<file path="src/rtl/uart_pkg.sv">
// Shared UART definitions: data width, receive-drain FSM state encoding and a
// small saturating-counter helper.
package uart_pkg;

  localparam int UART_WIDTH = 8;

  // Drain FSM encoding, kept as plain constants for legacy compatibility.
  localparam logic [1:0] ST_IDLE = 2'd0;
  localparam logic [1:0] ST_ULD  = 2'd1;
  localparam logic [1:0] ST_CAPT = 2'd2;

  localparam int DROP_CNT_W = 8;

  typedef logic [1:0]            drain_state_t;
  typedef logic [DROP_CNT_W-1:0] drop_cnt_t;

  function automatic drop_cnt_t sat_inc(input drop_cnt_t v);
    return (v == {DROP_CNT_W{1'b1}}) ? v : v + drop_cnt_t'(1);
  endfunction

endpackage

</file>
<file path="src/rtl/rx_fifo_ram.sv">
// Storage array for the receive FIFO: one synchronous write port and one
// asynchronous read port so the head entry is visible show-ahead.
module rx_fifo_ram #(
  parameter int DEPTH_LOG2 = 4,
  parameter int WIDTH      = 8
) (
  input  logic                  rxclk,
  input  logic                  we,
  input  logic [DEPTH_LOG2-1:0] waddr,
  input  logic [WIDTH-1:0]      wdata,
  input  logic [DEPTH_LOG2-1:0] raddr,
  output logic [WIDTH-1:0]      rdata
);

  logic [WIDTH-1:0] mem [2**DEPTH_LOG2];

  // NOTE: the array has no reset; the pointers alone decide which entries are valid,
  // and leaving it unreset lets it map onto RAM or LUT storage.
  always_ff @(posedge rxclk) begin
    if (we) mem[waddr] <= wdata;
  end

  assign rdata = mem[raddr];

endmodule

</file>
<file path="src/rtl/uart_rx_fifo.sv">
// UART receive drain and FIFO: unloads bytes from the UART holding register into
// a 2**DEPTH_LOG2-entry FIFO. Define RXFIFO_OVF_EN for overflow status/counter.
module uart_rx_fifo
  import uart_pkg::*;
#(
  parameter int DEPTH_LOG2 = 4,
  parameter int WIDTH      = UART_WIDTH
) (
  input  logic                  rxclk,
  input  logic                  reset,
  input  logic                  rx_empty,
  input  logic [WIDTH-1:0]      rx_data,
  output logic                  uld_rx_data,
  input  logic                  rd_en,
  output logic [WIDTH-1:0]      rd_data,
  output logic                  fifo_empty,
  output logic                  fifo_full,
  output logic [DEPTH_LOG2:0]   fifo_count
`ifdef RXFIFO_OVF_EN
  ,
  input  logic                  ovf_clr,
  output logic                  ovf,
  output logic [DROP_CNT_W-1:0] drop_cnt
`endif
);

  drain_state_t          state;
  logic [DEPTH_LOG2:0]   wr_ptr;
  logic [DEPTH_LOG2:0]   rd_ptr;
  logic                  capt;
  logic                  pop;
  logic                  wr_accept;
  logic                  drop;

  // Drain FSM: one unload strobe per byte, capture on the following cycle.
  // NOTE: state registers use non-blocking assignments so every flop samples
  // pre-edge values regardless of block ordering.
  always_ff @(posedge rxclk or posedge reset) begin
    if (reset) begin
      state       <= ST_IDLE;
      uld_rx_data <= 1'b0;
    end else begin
      case (state)
        ST_IDLE: begin
          if (!rx_empty) begin
            uld_rx_data <= 1'b1;
            state       <= ST_ULD;
          end
        end
        ST_ULD: begin
          uld_rx_data <= 1'b0;
          state       <= ST_CAPT;
        end
        ST_CAPT: begin
          state <= ST_IDLE;
        end
        default: begin
          uld_rx_data <= 1'b0;
          state       <= ST_IDLE;
        end
      endcase
    end
  end

  // Extra pointer MSB distinguishes full from empty when the indices match.
  assign fifo_count = wr_ptr - rd_ptr;
  assign fifo_empty = (wr_ptr == rd_ptr);
  assign fifo_full  = (wr_ptr[DEPTH_LOG2] != rd_ptr[DEPTH_LOG2]) &&
                      (wr_ptr[DEPTH_LOG2-1:0] == rd_ptr[DEPTH_LOG2-1:0]);

  // A pop in the capture cycle frees a slot, so a full FIFO still accepts the byte.
  assign capt      = (state == ST_CAPT);
  assign pop       = rd_en && !fifo_empty;
  assign wr_accept = capt && (!fifo_full || pop);
  assign drop      = capt && fifo_full && !pop;

  always_ff @(posedge rxclk or posedge reset) begin
    if (reset) begin
      wr_ptr <= '0;
      rd_ptr <= '0;
    end else begin
      if (wr_accept) wr_ptr <= wr_ptr + 1'b1;
      if (pop)       rd_ptr <= rd_ptr + 1'b1;
    end
  end

  rx_fifo_ram #(
    .DEPTH_LOG2 (DEPTH_LOG2),
    .WIDTH      (WIDTH)
  ) u_ram (
    .rxclk (rxclk),
    .we    (wr_accept),
    .waddr (wr_ptr[DEPTH_LOG2-1:0]),
    .wdata (rx_data),
    .raddr (rd_ptr[DEPTH_LOG2-1:0]),
    .rdata (rd_data)
  );

`ifdef RXFIFO_OVF_EN
  // A drop coinciding with a clear restarts the count at one.
  always_ff @(posedge rxclk or posedge reset) begin
    if (reset) begin
      ovf      <= 1'b0;
      drop_cnt <= '0;
    end else if (drop) begin
      ovf      <= 1'b1;
      drop_cnt <= ovf_clr ? drop_cnt_t'(1) : sat_inc(drop_cnt);
    end else if (ovf_clr) begin
      ovf      <= 1'b0;
      drop_cnt <= '0;
    end
  end
`else
  logic drop_unused;
  assign drop_unused = drop;
`endif

endmodule

</file>
<file path="config.mk">
export PLATFORM = asap7
export DESIGN_NAME = uart_rx_fifo
export DESIGN_NICKNAME = d
export VERILOG_FILES = /design/src/rtl/uart_pkg.sv /design/src/rtl/rx_fifo_ram.sv /design/src/rtl/uart_rx_fifo.sv
export SDC_FILE = /design/constraint.sdc
export NUM_CORES = 1
export LEC_CHECK = 0
export ABC_AREA = 1
export BUFFER_PORTS_ARGS = -buffer_cell BUFx3_ASAP7_75t_R
export CAP_MARGIN = 15
export CORE_MARGIN = 1.2
export CORE_UTILIZATION = 55
export CORNER = BC
export CTS_BUF_LIST = BUFx4_ASAP7_75t_R BUFx8_ASAP7_75t_R
export DETAILED_ROUTE_END_ITERATION = 7
export PLACE_DENSITY = 0.77
export SYNTH_ARGS = -nofsm -noshare
export SYNTH_HDL_FRONTEND = slang
export SYNTH_HIERARCHICAL = 1
export SYNTH_MINIMUM_KEEP_SIZE = 0
export SYNTH_SLANG_ARGS = --single-unit
export TNS_END_PERCENT = 100
</file>
<file path="constraint.sdc">
# times in ps, capacitances in fF
create_clock -name rxclk -period 276 [get_ports rxclk]
set_clock_uncertainty 5 [all_clocks]
set_input_delay 13.8 -clock rxclk [delete_from_list [all_inputs] [get_ports rxclk]]
set_output_delay 13.8 -clock rxclk [all_outputs]
set_load 5 [all_outputs]
</file>
==> flow_summary.ini, run 1 <==
[worst_setup_path]
cp-start-kind = register
worstSetupEndpointType = output port
timing.critical_path.to = rd_data[3]
path_max_fanout = 18
critical_path.top_delay_family = buffers and inverters
crit_path_cell_trace = BUFx3, INVx8, BUFx12f, AOI21x1, AOI21x1, OAI21x1, NAND2x1, NAND2x1, BUFx3
cp.required_ps = 257
count_of_cell_instances_traversed_by_the_critical_path = 9
reg2reg_from = rd_ptr[0]$_DFFE_PP0P_
critPathMaxStageDelay_ps = 44
r2r_end = u_ram/mem[9][4]$_DFFE_PP_
worst_reg2reg_path_length_in_cells = 10
cp.buffers_inverters = 4
critPathSlowestCell = DFFASRHQNx1
timing_worst_setup_path_type = reg -> out
startpoint = rd_ptr[1]$_DFFE_PP0P_
worstPathArrival_ps = 252
r2r_slack_ps = 13

[logic_synthesis]
mappedNetlistArea_um2 = 109
yosys.area.top_type = DFFHQNx1
syn_inst = 802
ys.warnings.count = 33
postSynthAreaPerCell_um2 = 0.136
share_of_the_yosys_chip_area_belonging_to_registers_pct = 38.7
cell_types_with_the_largest_area_share_after_synthesis = DFFHQNx1, NAND2x1, OA21x2
yosysUniqueCellTypes = 33
fraction_of_post_synthesis_cell_area_in_the_top_cell_type_by_area_pct = 34.2
postSynthRegisterBits = 141

[route]
routed_m2_length_um = 861
antenna_violating_nets_post_route = 0
route.detailed.vias_per_inst = 7.19
route.detailed.wl_per_inst_um = 2.19
detail_route.first_pass.iterations = 4
wl_m4_um = 168
post-route-drc-count = 0
wl_m3_um = 1090
drt-total-wl_um = 2170
drtIter0Drc = 100
dr_total_vias = 7126

[timing]
post-route-min-period_ps = 271
timing.final.max_slew_violations = 0
finalHoldWorstSlack_ps = 5.33
worst_pin_slew_ps = 82.2
worst_slew_margin_rel_pct = 74.3
final_hold_viol_count = 0
final.setup.tns_ps = 0
layout_setup_ws_ps = 5.19
setup_violations = 0
fmax_mhz = 3690
rsz0062_at_grt = yes
final_min_period_over_clock_period_pct = 98.1

[pwr]
power.density_mw_per_mm2 = 41500
power.share.combinational_pct = 53.4
power.switching_fraction_pct = 40.4
fraction_of_power_consumed_by_the_clock_network_pct = 13.7
irDropWorstVdd_mv = 8.64
power.share.sequential_pct = 32.9
power.static_leakage_uw = 0.0753
p_switching_uw = 2030
intPower_uw = 2990

[place]
place_ws_ps = 22.1
place_congestion = 0.564
port_buffers = 27
dp_hpwl_um = 1390
post-place-cells = 907

[worst_hold_path]
min_delay_path_class = in -> async

[clocking]
h-tree-depth = 4
worstSkewPairLatency_ps = 58
numCtsBuffers = 17
clock_tree_from_tritoncts = done
number_of_sinks_handled_by_clock_tree_synthesis = 141
ctsRootBufferMaster = BUFx4
cts.reportedPaths.clkPinSlew_ps = 13
max-clock-path-buffers = 2

[floorplan]
die_h_um = 16.5
core_area_um2 = 193
row_count = 51
floorplan.initialDensity_pct = 56.4
num_io_pins = 28
die_area_um2 = 272
dieWidth_um = 16.5

[grt]
overflow = 0
grt_pass1_vias = 6568
pin_count_of_the_biggest_net_entering_global_routing = 32
first_pass_grt_wire_length_um = 3360
groute.usage.overall_pct = 9.91

[final_layout]
layout_commonest_cell = NAND2x1
antenna-diode-count = 0
n_fill_cell = 974
synthToLayoutAreaGrowth_pct = 10.9
finalCoreUtilization_pct = 62.6
final_layout_size_suffix_gt1_share_pct = 36.0
post_layout_nonfiller_instances = 991
finalNetCount = 890
layout.cells.most_common_list = NAND2x1, DFFHQNx1, OA21x2, AOI21x1, BUFx3

[run_status]
run_status = complete, no violations

[flow_run]
drv_cap = 0
[registers in the layout, indices dropped and copies added, names as in the netlist]
register     count
state            2
u_ram/mem      128
rd_ptr           5
wr_ptr           5
uld_rx_data      1
[worst min-delay path, stage by stage]
cell and delay [ps]:
BUFx2 11, BUFx2 12, BUFx3 11, BUFx2 12
INVx1 5, BUFx2 26
[area by class of cell]
class | count | area [µm²] | share of cell area [%]
inverters | 41 | 2.22 | 1.83
multi-input cells | 567 | 59.2 | 48.9
repair buffers | 95 | 9.23 | 7.62
flip-flops and latches | 141 | 42.3 | 34.9
well taps | 102 | 2.97 | 2.46
clock buffers | 23 | 3.95 | 3.26
clock inverters | 9 | 0.700 | 0.578
tie cells | 13 | 0.569 | 0.470
[cells in the mapped netlist, drive strengths merged]
| cell | n |
|---|---|
| AND2 | 18 |
| AND3 | 15 |
| BUF | 52 |
| OAI21 | 38 |
| OA21 | 118 |
| XNOR2 | 4 |
| AOI21 | 93 |
| NOR2 | 35 |
| XOR2 | 14 |
| NAND3 | 2 |
| AO21 | 28 |
| DFFHQN | 128 |
| MAJ | 1 |
| INV | 41 |
| FA | 2 |
| TIEHI | 1 |
| NAND2 | 199 |
| DFFASRHQN | 13 |
[stage by stage]
stage	area, µm²	power, µW
2_1_floorplan	110	3910
3_3_place_gp	111	4150
3_5_place_dp	111	4180
4_1_cts	120	4940
5_1_grt	121	5170
6_report	121	5020
[power groups by stage]
stage	combinational (µW)	clock, µW	sequential (µW)
after floorplan	2240	0	1670
after global routing	2790	715	1670
after CTS	2600	691	1650
after detailed placement	2500	0	1680
after global placement	2480	0	1670
final	2680	687	1650
[timing repair]
| action | in CTS | in global routing |
|---|---|---|
| setup endpoints to repair | 11 | 11 |
| setup buffers | 2 | 6 |
| hold buffers | 41 | 0 |
| endpoints found under the hold margin | 148 | 0 |
| resized for setup | 25 | 16 |
| gates cloned | 2 | 1 |
| pin swaps | 1 | 3 |
[cell families (layout without fill, tap and decap cells)]
logic type / Yosys count / in the layout / synth area share [%]
AOI/OAI and AO/OA: 277 / 277 / 27.3
and+or+nand+nor: 269 / 269 / 23.6
DFF: 141 / 141 / 38.7
buffers and inverters: 93 / 168 / 7.18
xor gates and xnor gates: 18 / 18 / 2.69
adders and majority gates: 3 / 3 / 0.494
other: 1 / 13 / 0.0401
[how the worst min path moves through the flow]
stage | from | end | slack, ps
after floorplan | reset | rd_ptr[0]$_DFFE_PP0P_ | 11
after global placement | rx_empty | state[0]$_DFFE_PP0P_ | 24
after detailed placement | rx_empty | state[0]$_DFFE_PP0P_ | 24
after CTS | reset | uld_rx_data$_DFFE_PP0P_ | 4
after global routing | reset | wr_ptr[1]$_DFFE_PP0P_ | 4
final | reset | wr_ptr[1]$_DFFE_PP0P_ | 5
[per-layer routing]
layer  part of all wire, %  global-route usage (%)  up-vias
M7                       0                       0        -
M6                    0.18                       0        0
M5                     1.9                    2.09        2
M4                     7.7                    2.14       48
M3                      50                    20.2      347
M2                      40                    23.6     3986
M1                       -                       -     2743
No activity file was read; power rests on OpenSTA's default activity.
==> run 2: changes to the inputs <==
ABC_AREA = unset   (was 1)
==> flow_summary.ini, run 2 <==
[final_layout]
finalCoreUtilization_pct = 63.4
finalNetCount = 850
flip_flop_count_of_the_largest_register_all_copies_and_words_added = 128
layout.cells.most_common_list = NAND2x1, DFFHQNx1, OA21x2, INVx1, OA211x2
antenna-diode-count = 0
final_layout_size_suffix_gt1_share_pct = 42.8
register_area_um2 = 42.3
synthToLayoutAreaGrowth_pct = 11.5
design_area_um2 = 114
largest_register = u_ram/mem
n_fill_cell = 864
layout_commonest_cell = NAND2x1
largestRegisters = u_ram/mem x128, rd_ptr x5, wr_ptr x5
multiInputGateArea_um2 = 48.7

[route]
route.detailed.wl_per_inst_um = 2.16
route.detailed.vias_per_inst = 7.32
wl_m4_um = 208
drtIter0Drc = 154
detail_route.first_pass.iterations = 4
wl_m3_um = 1000
dr_total_vias = 6930
post-route-drc-count = 0
antenna_violating_nets_post_route = 0
drt-total-wl_um = 2050
routed_m2_length_um = 788

[worst_hold_path]
min_delay_path_class = in -> async

[pwr]
p_switching_uw = 1800
power.switching_fraction_pct = 35.6
fraction_of_power_consumed_by_the_clock_network_pct = 12.8
irDropWorstVdd_mv = 9.65
power.density_mw_per_mm2 = 44500
intPower_uw = 3260
power.static_leakage_uw = 0.0712
power.share.combinational_pct = 52.9
power.share.sequential_pct = 34.3

[place]
dp_hpwl_um = 1220
place_ws_ps = 10.6
dp_area_um2 = 103
port_buffers = 27
place_congestion = 0.578

[floorplan]
die_h_um = 16.0
num_io_pins = 28
die_area_um2 = 256
core_area_um2 = 179
floorplan.initialDensity_pct = 56.9
dieWidth_um = 16.0
row_count = 49

[timing]
timing.final.max_slew_violations = 0
worst_pin_slew_ps = 84.7
setup_violations = 3
final_min_period_over_clock_period_pct = 100
rsz0062_at_grt = yes
fmax_mhz = 3620
worst_slew_margin_rel_pct = 73.5
final.setup.tns_ps = -0.528
layout_setup_ws_ps = -0.379
post-route-min-period_ps = 276
final_hold_viol_count = 0

[run_status]
failing_checks = negative setup slack
run_status = complete, but fails checks

[grt]
overflow = 0
pin_count_of_the_biggest_net_entering_global_routing = 26
groute.usage.overall_pct = 9.49
first_pass_grt_wire_length_um = 3160
grt_pass1_vias = 6368

[logic_synthesis]
cell_types_with_the_largest_area_share_after_synthesis = DFFHQNx1, NAND2x1, OA21x2
fraction_of_post_synthesis_cell_area_in_the_top_cell_type_by_area_pct = 36.6
postSynthRegisterBits = 141
synth_top_cells_by_count = NAND2x1, DFFHQNx1, OA21x2
ys.warnings.count = 33
yosysUniqueCellTypes = 33
syn_inst = 766
yosysMostFrequentCell = NAND2x1
mappedNetlistArea_um2 = 102
dominantRegCellSynth = DFFHQNx1
share_of_the_yosys_chip_area_belonging_to_registers_pct = 41.4
ffs_w_async_s_r_synth_pct = 9.22
postSynthAreaPerCell_um2 = 0.133
yosys.area.top_type = DFFHQNx1

[flow_run]
drv_cap = 0

[clocking]
max-clock-path-buffers = 2
clock_tree_from_tritoncts = done
cts.reportedPaths.clkPinSlew_ps = 14
number_of_sinks_handled_by_clock_tree_synthesis = 141
ctsRootBufferMaster = BUFx4
numCtsBuffers = 17
worstSkewPairLatency_ps = 59
h-tree-depth = 4

[worst_setup_path]
worstSetupEndpointType = output port
critPathMaxStageDelay_ps = 47
worst_reg2reg_path_length_in_cells = 9
critPathSlowestCell = DFFASRHQNx1
timing_worst_setup_path_type = reg -> out
crit_path_cell_trace = BUFx6f, INVx8, BUFx12f, NAND2x1, OA211x2, OA33x2, AND2x4, BUFx6f
cp-start-kind = register
worstPathArrival_ps = 258
cp.buffers_inverters = 4
r2r_slack_ps = 6
r2r_end = u_ram/mem[2][3]$_DFFE_PP_
critical_path.top_delay_family = buffers and inverters
reg2reg_from = rd_ptr[1]$_DFFE_PP0P_
worst_path_most_repeated_cell = BUFx6f
cp.required_ps = 257
path_max_fanout = 6
run 2: how the worst max path moves through the flow:
stage | start | end | slack [ps] | depth (start not counted)
floorplan | rd_ptr[0]$_DFFE_PP0P_ | u_ram/mem[13][0]$_DFFE_PP_ | 0.2 | 8
global placement | wr_ptr[4]$_DFFE_PP0P_ | u_ram/mem[8][1]$_DFFE_PP_ | 13 | 8
detailed placement | wr_ptr[4]$_DFFE_PP0P_ | u_ram/mem[4][0]$_DFFE_PP_ | 11 | 8
CTS | rd_ptr[1]$_DFFE_PP0P_ | rd_data[7] | 0.2 | 8
global route | rd_ptr[1]$_DFFE_PP0P_ | fifo_count[4] | -8 | 8
finish | rd_ptr[1]$_DFFE_PP0P_ | rd_data[3] | -0.4 | 8
run 2: worst min-delay path, cell delays in order:
cell,delay (ps)
BUFx2,10
BUFx2,12
BUFx3,11
BUFx2,12
INVx1,5
BUFx2,26
run 2: cell families after synthesis:
kind of cell    Yosys count  share of synthesized area (%)
simple gates            237                           21.1
compound gates          216                           23.0
buf+inv                 151                           11.2
flops                   141                           41.4
xor+xnor                 16                           2.56
fa+ha+maj                 4                          0.658
other cells               1                         0.0429
run 2: power groups by stage:
| stage | Sequential, µW | Combinational [µW] | Clock (µW) |
|---|---|---|---|
| 6_report | 1740 | 2680 | 649 |
| 5_1_grt | 1750 | 2760 | 679 |
| 4_1_cts | 1730 | 2480 | 650 |
| 3_5_place_dp | 1760 | 2310 | 0 |
| 3_3_place_gp | 1750 | 2280 | 0 |
| 2_1_floorplan | 1740 | 2020 | 0 |
run 2: layout make-up:
cell class	instances	area share [%]
clock buffers	19	2.80
tie cells	13	0.500
multi-input cells	473	42.8
clock inverters	13	1.17
flip-flops and latches	141	37.2
inverters	85	3.46
repair inverters	2	0.192
repair buffers	103	9.38
well taps	98	2.51
run 2: layer usage:
| layer | part of all wire [%] | GRT usage (%) | vias up |
|---|---|---|---|
| M5 | 2.2 | 2.36 | 0 |
| M6 | 0 | 0 | 0 |
| M7 | 0 | 0 | - |
| M1 | - | - | 2662 |
| M3 | 49 | 19.2 | 414 |
| M4 | 10 | 3.09 | 43 |
| M2 | 38 | 21.4 | 3811 |
run 2: repair_timing:
item | CTS | global route
setup buffers | 9 | 1
setup endpoints to repair | 10 | 71
hold endpoints to repair | 152 | 0
gates cloned | 7 | 4
pin swaps | 1 | 10
hold buffers | 26 | 0
resized for setup | 28 | 36
run 2: metrics by stage:
stage	cells	total power [µW]	hold WS (ps)
6_report	947	5060	3.55
5_1_grt	947	5190	1.52
4_1_cts	942	4860	1.60
3_5_place_dp	868	4070	26.5
3_3_place_gp	868	4040	25.1
2_1_floorplan	778	3760	11.4
==> run 3: changes to the inputs <==
REMOVE_ABC_BUFFERS = 1   (was unset)
==> flow_summary.ini, run 3 (synthesized netlist as in run 2, its figures left out) <==
[worst_setup_path]
critPathMaxStageDelay_ps = 46
cp-start-kind = register
worstPathArrival_ps = 257
timing_worst_setup_path_type = reg -> out
path_max_fanout = 5
cp.required_ps = 257
r2r_slack_ps = 7
worst_path_most_repeated_cell = BUFx6f
crit_path_cell_trace = BUFx6f, INVx11, BUFx12f, NAND2x2, OA211x2, OA33x2, AND2x4, BUFx6f
critPathSlowestCell = DFFASRHQNx1
worstSetupEndpointType = output port

[floorplan]
die_h_um = 16.0
dieWidth_um = 16.0
floorplan.initialDensity_pct = 56.9
num_io_pins = 28
die_area_um2 = 256
row_count = 49
core_area_um2 = 179

[clocking]
h-tree-depth = 4
numCtsBuffers = 17
ctsRootBufferMaster = BUFx4
clock_tree_from_tritoncts = done
cts.reportedPaths.clkPinSlew_ps = 12
worstSkewPairLatency_ps = 58
max-clock-path-buffers = 2
number_of_sinks_handled_by_clock_tree_synthesis = 141

[grt]
first_pass_grt_wire_length_um = 3070
groute.usage.overall_pct = 9.22
overflow = 0
grt_pass1_vias = 6175
pin_count_of_the_biggest_net_entering_global_routing = 22

[final_layout]
largestRegisters = u_ram/mem x128, rd_ptr x5, wr_ptr x5
flip_flop_count_of_the_largest_register_all_copies_and_words_added = 128
register_area_um2 = 42.3
layout.cells.most_common_list = NAND2x1, DFFHQNx1, OA21x2, INVx1, OA211x2
n_fill_cell = 861
layout_commonest_cell = NAND2x1
largest_register = u_ram/mem
synthToLayoutAreaGrowth_pct = 11.3
finalNetCount = 848
final_layout_size_suffix_gt1_share_pct = 42.4
antenna-diode-count = 0
multiInputGateArea_um2 = 48.7

[timing]
rsz0062_at_grt = yes
final_min_period_over_clock_period_pct = 99.8
setup_violations = 0
layout_setup_ws_ps = 0.452
finalHoldWorstSlack_ps = 5.86
timing.final.max_slew_violations = 0
final_hold_viol_count = 0
post-route-min-period_ps = 276
worst_slew_margin_rel_pct = 73.9
worst_pin_slew_ps = 83.6
fmax_mhz = 3630

[route]
route.detailed.wl_per_inst_um = 2.10
route.detailed.vias_per_inst = 7.33
drt-total-wl_um = 1990
dr_total_vias = 6927
antenna_violating_nets_post_route = 0
post-route-drc-count = 0
detail_route.first_pass.iterations = 4
drtIter0Drc = 209

[pwr]
total_power_uw = 5060
power.density_mw_per_mm2 = 44600
irDropWorstVdd_mv = 9.94
power.static_leakage_uw = 0.0712

[place]
dp_hpwl_um = 1200
place_ws_ps = 13.7
port_buffers = 27
place_congestion = 0.584

[run_status]
run_status = complete, no violations

[worst_hold_path]
min_delay_path_class = in -> async

[flow_run]
drv_cap = 0
==> run 3: worst max-delay path, delay by kind of cell (launching register included) <==
kind	cells	cell delay, ps
AND/OR/NAND/NOR	2	23
flip-flops	1	46
AO/OA/AOI/OAI	2	59
buffers and inverters	4	60
==> run 3: repair_timing <==
action                                  CTS  global route
pin swaps                                 2            16
setup buffers                             6             2
hold buffers                             26             0
endpoints found under the hold margin   152             0
resized for setup                        24            38
endpoints found under the setup margin   11            11
cloned                                    7             6
==> run 3: area by class of cell <==
| type | count | area share [%] |
|---|---|---|
| multi-input cells | 473 | 42.9 |
| flip-flops and latches | 141 | 37.2 |
| repair buffers | 100 | 9.08 |
| clock buffers | 25 | 3.53 |
| inverters | 85 | 3.49 |
| well taps | 98 | 2.52 |
| tie cells | 13 | 0.501 |
| clock inverters | 7 | 0.411 |
| repair inverters | 3 | 0.283 |
==> run 3: path summary, 6_finish.rpt <==
kind	start	end	cells after the start
setup / recovery	rd_ptr[1]$_DFFE_PP0P_	rd_data[2]	8
hold / removal	reset	uld_rx_data$_DFFE_PP0P_	6
max in group asynchronous	reset	rd_ptr[0]$_DFFE_PP0P_	6
hold reg to reg	u_ram/mem[0][2]$_DFFE_PP_	u_ram/mem[0][2]$_DFFE_PP_	2
setup reg to reg	rd_ptr[1]$_DFFE_PP0P_	u_ram/mem[1][5]$_DFFE_PP_	10
min in group rxclk	rx_data[4]	u_ram/mem[4][4]$_DFFE_PP_	4
==> run 3: per-stage QoR <==
stage                     setup TNS (ps)  std cells  utilization, %  cell area, µm²
after global placement                 0        866            57.4             103
after floorplan                    -3870        712               -            94.8
after detailed placement               0        866            57.4             103
after global routing               -53.0        945            63.3             113
after CTS                              0        937            62.0             111
final                                  0        945            63.3             113
==> run 3: routing by layer <==
metal	GRT usage, %	up-vias	part of all wire [%]	wire, µm
M4	2.15	46	9.1	180
M3	18.6	393	50	990
M7	0	-	0	0
M1	-	2658	-	-
M2	21.4	3830	39	776
M5	2.60	0	2.0	40
M6	0	0	0	0
==> run 3: where the power goes <==
| group | switching, µW | internal, µW | total, µW |
|---|---|---|---|
| registers | 299 | 1440 | 1740 |
| logic | 1160 | 1490 | 2660 |
| clock network | 285 | 380 | 665 |
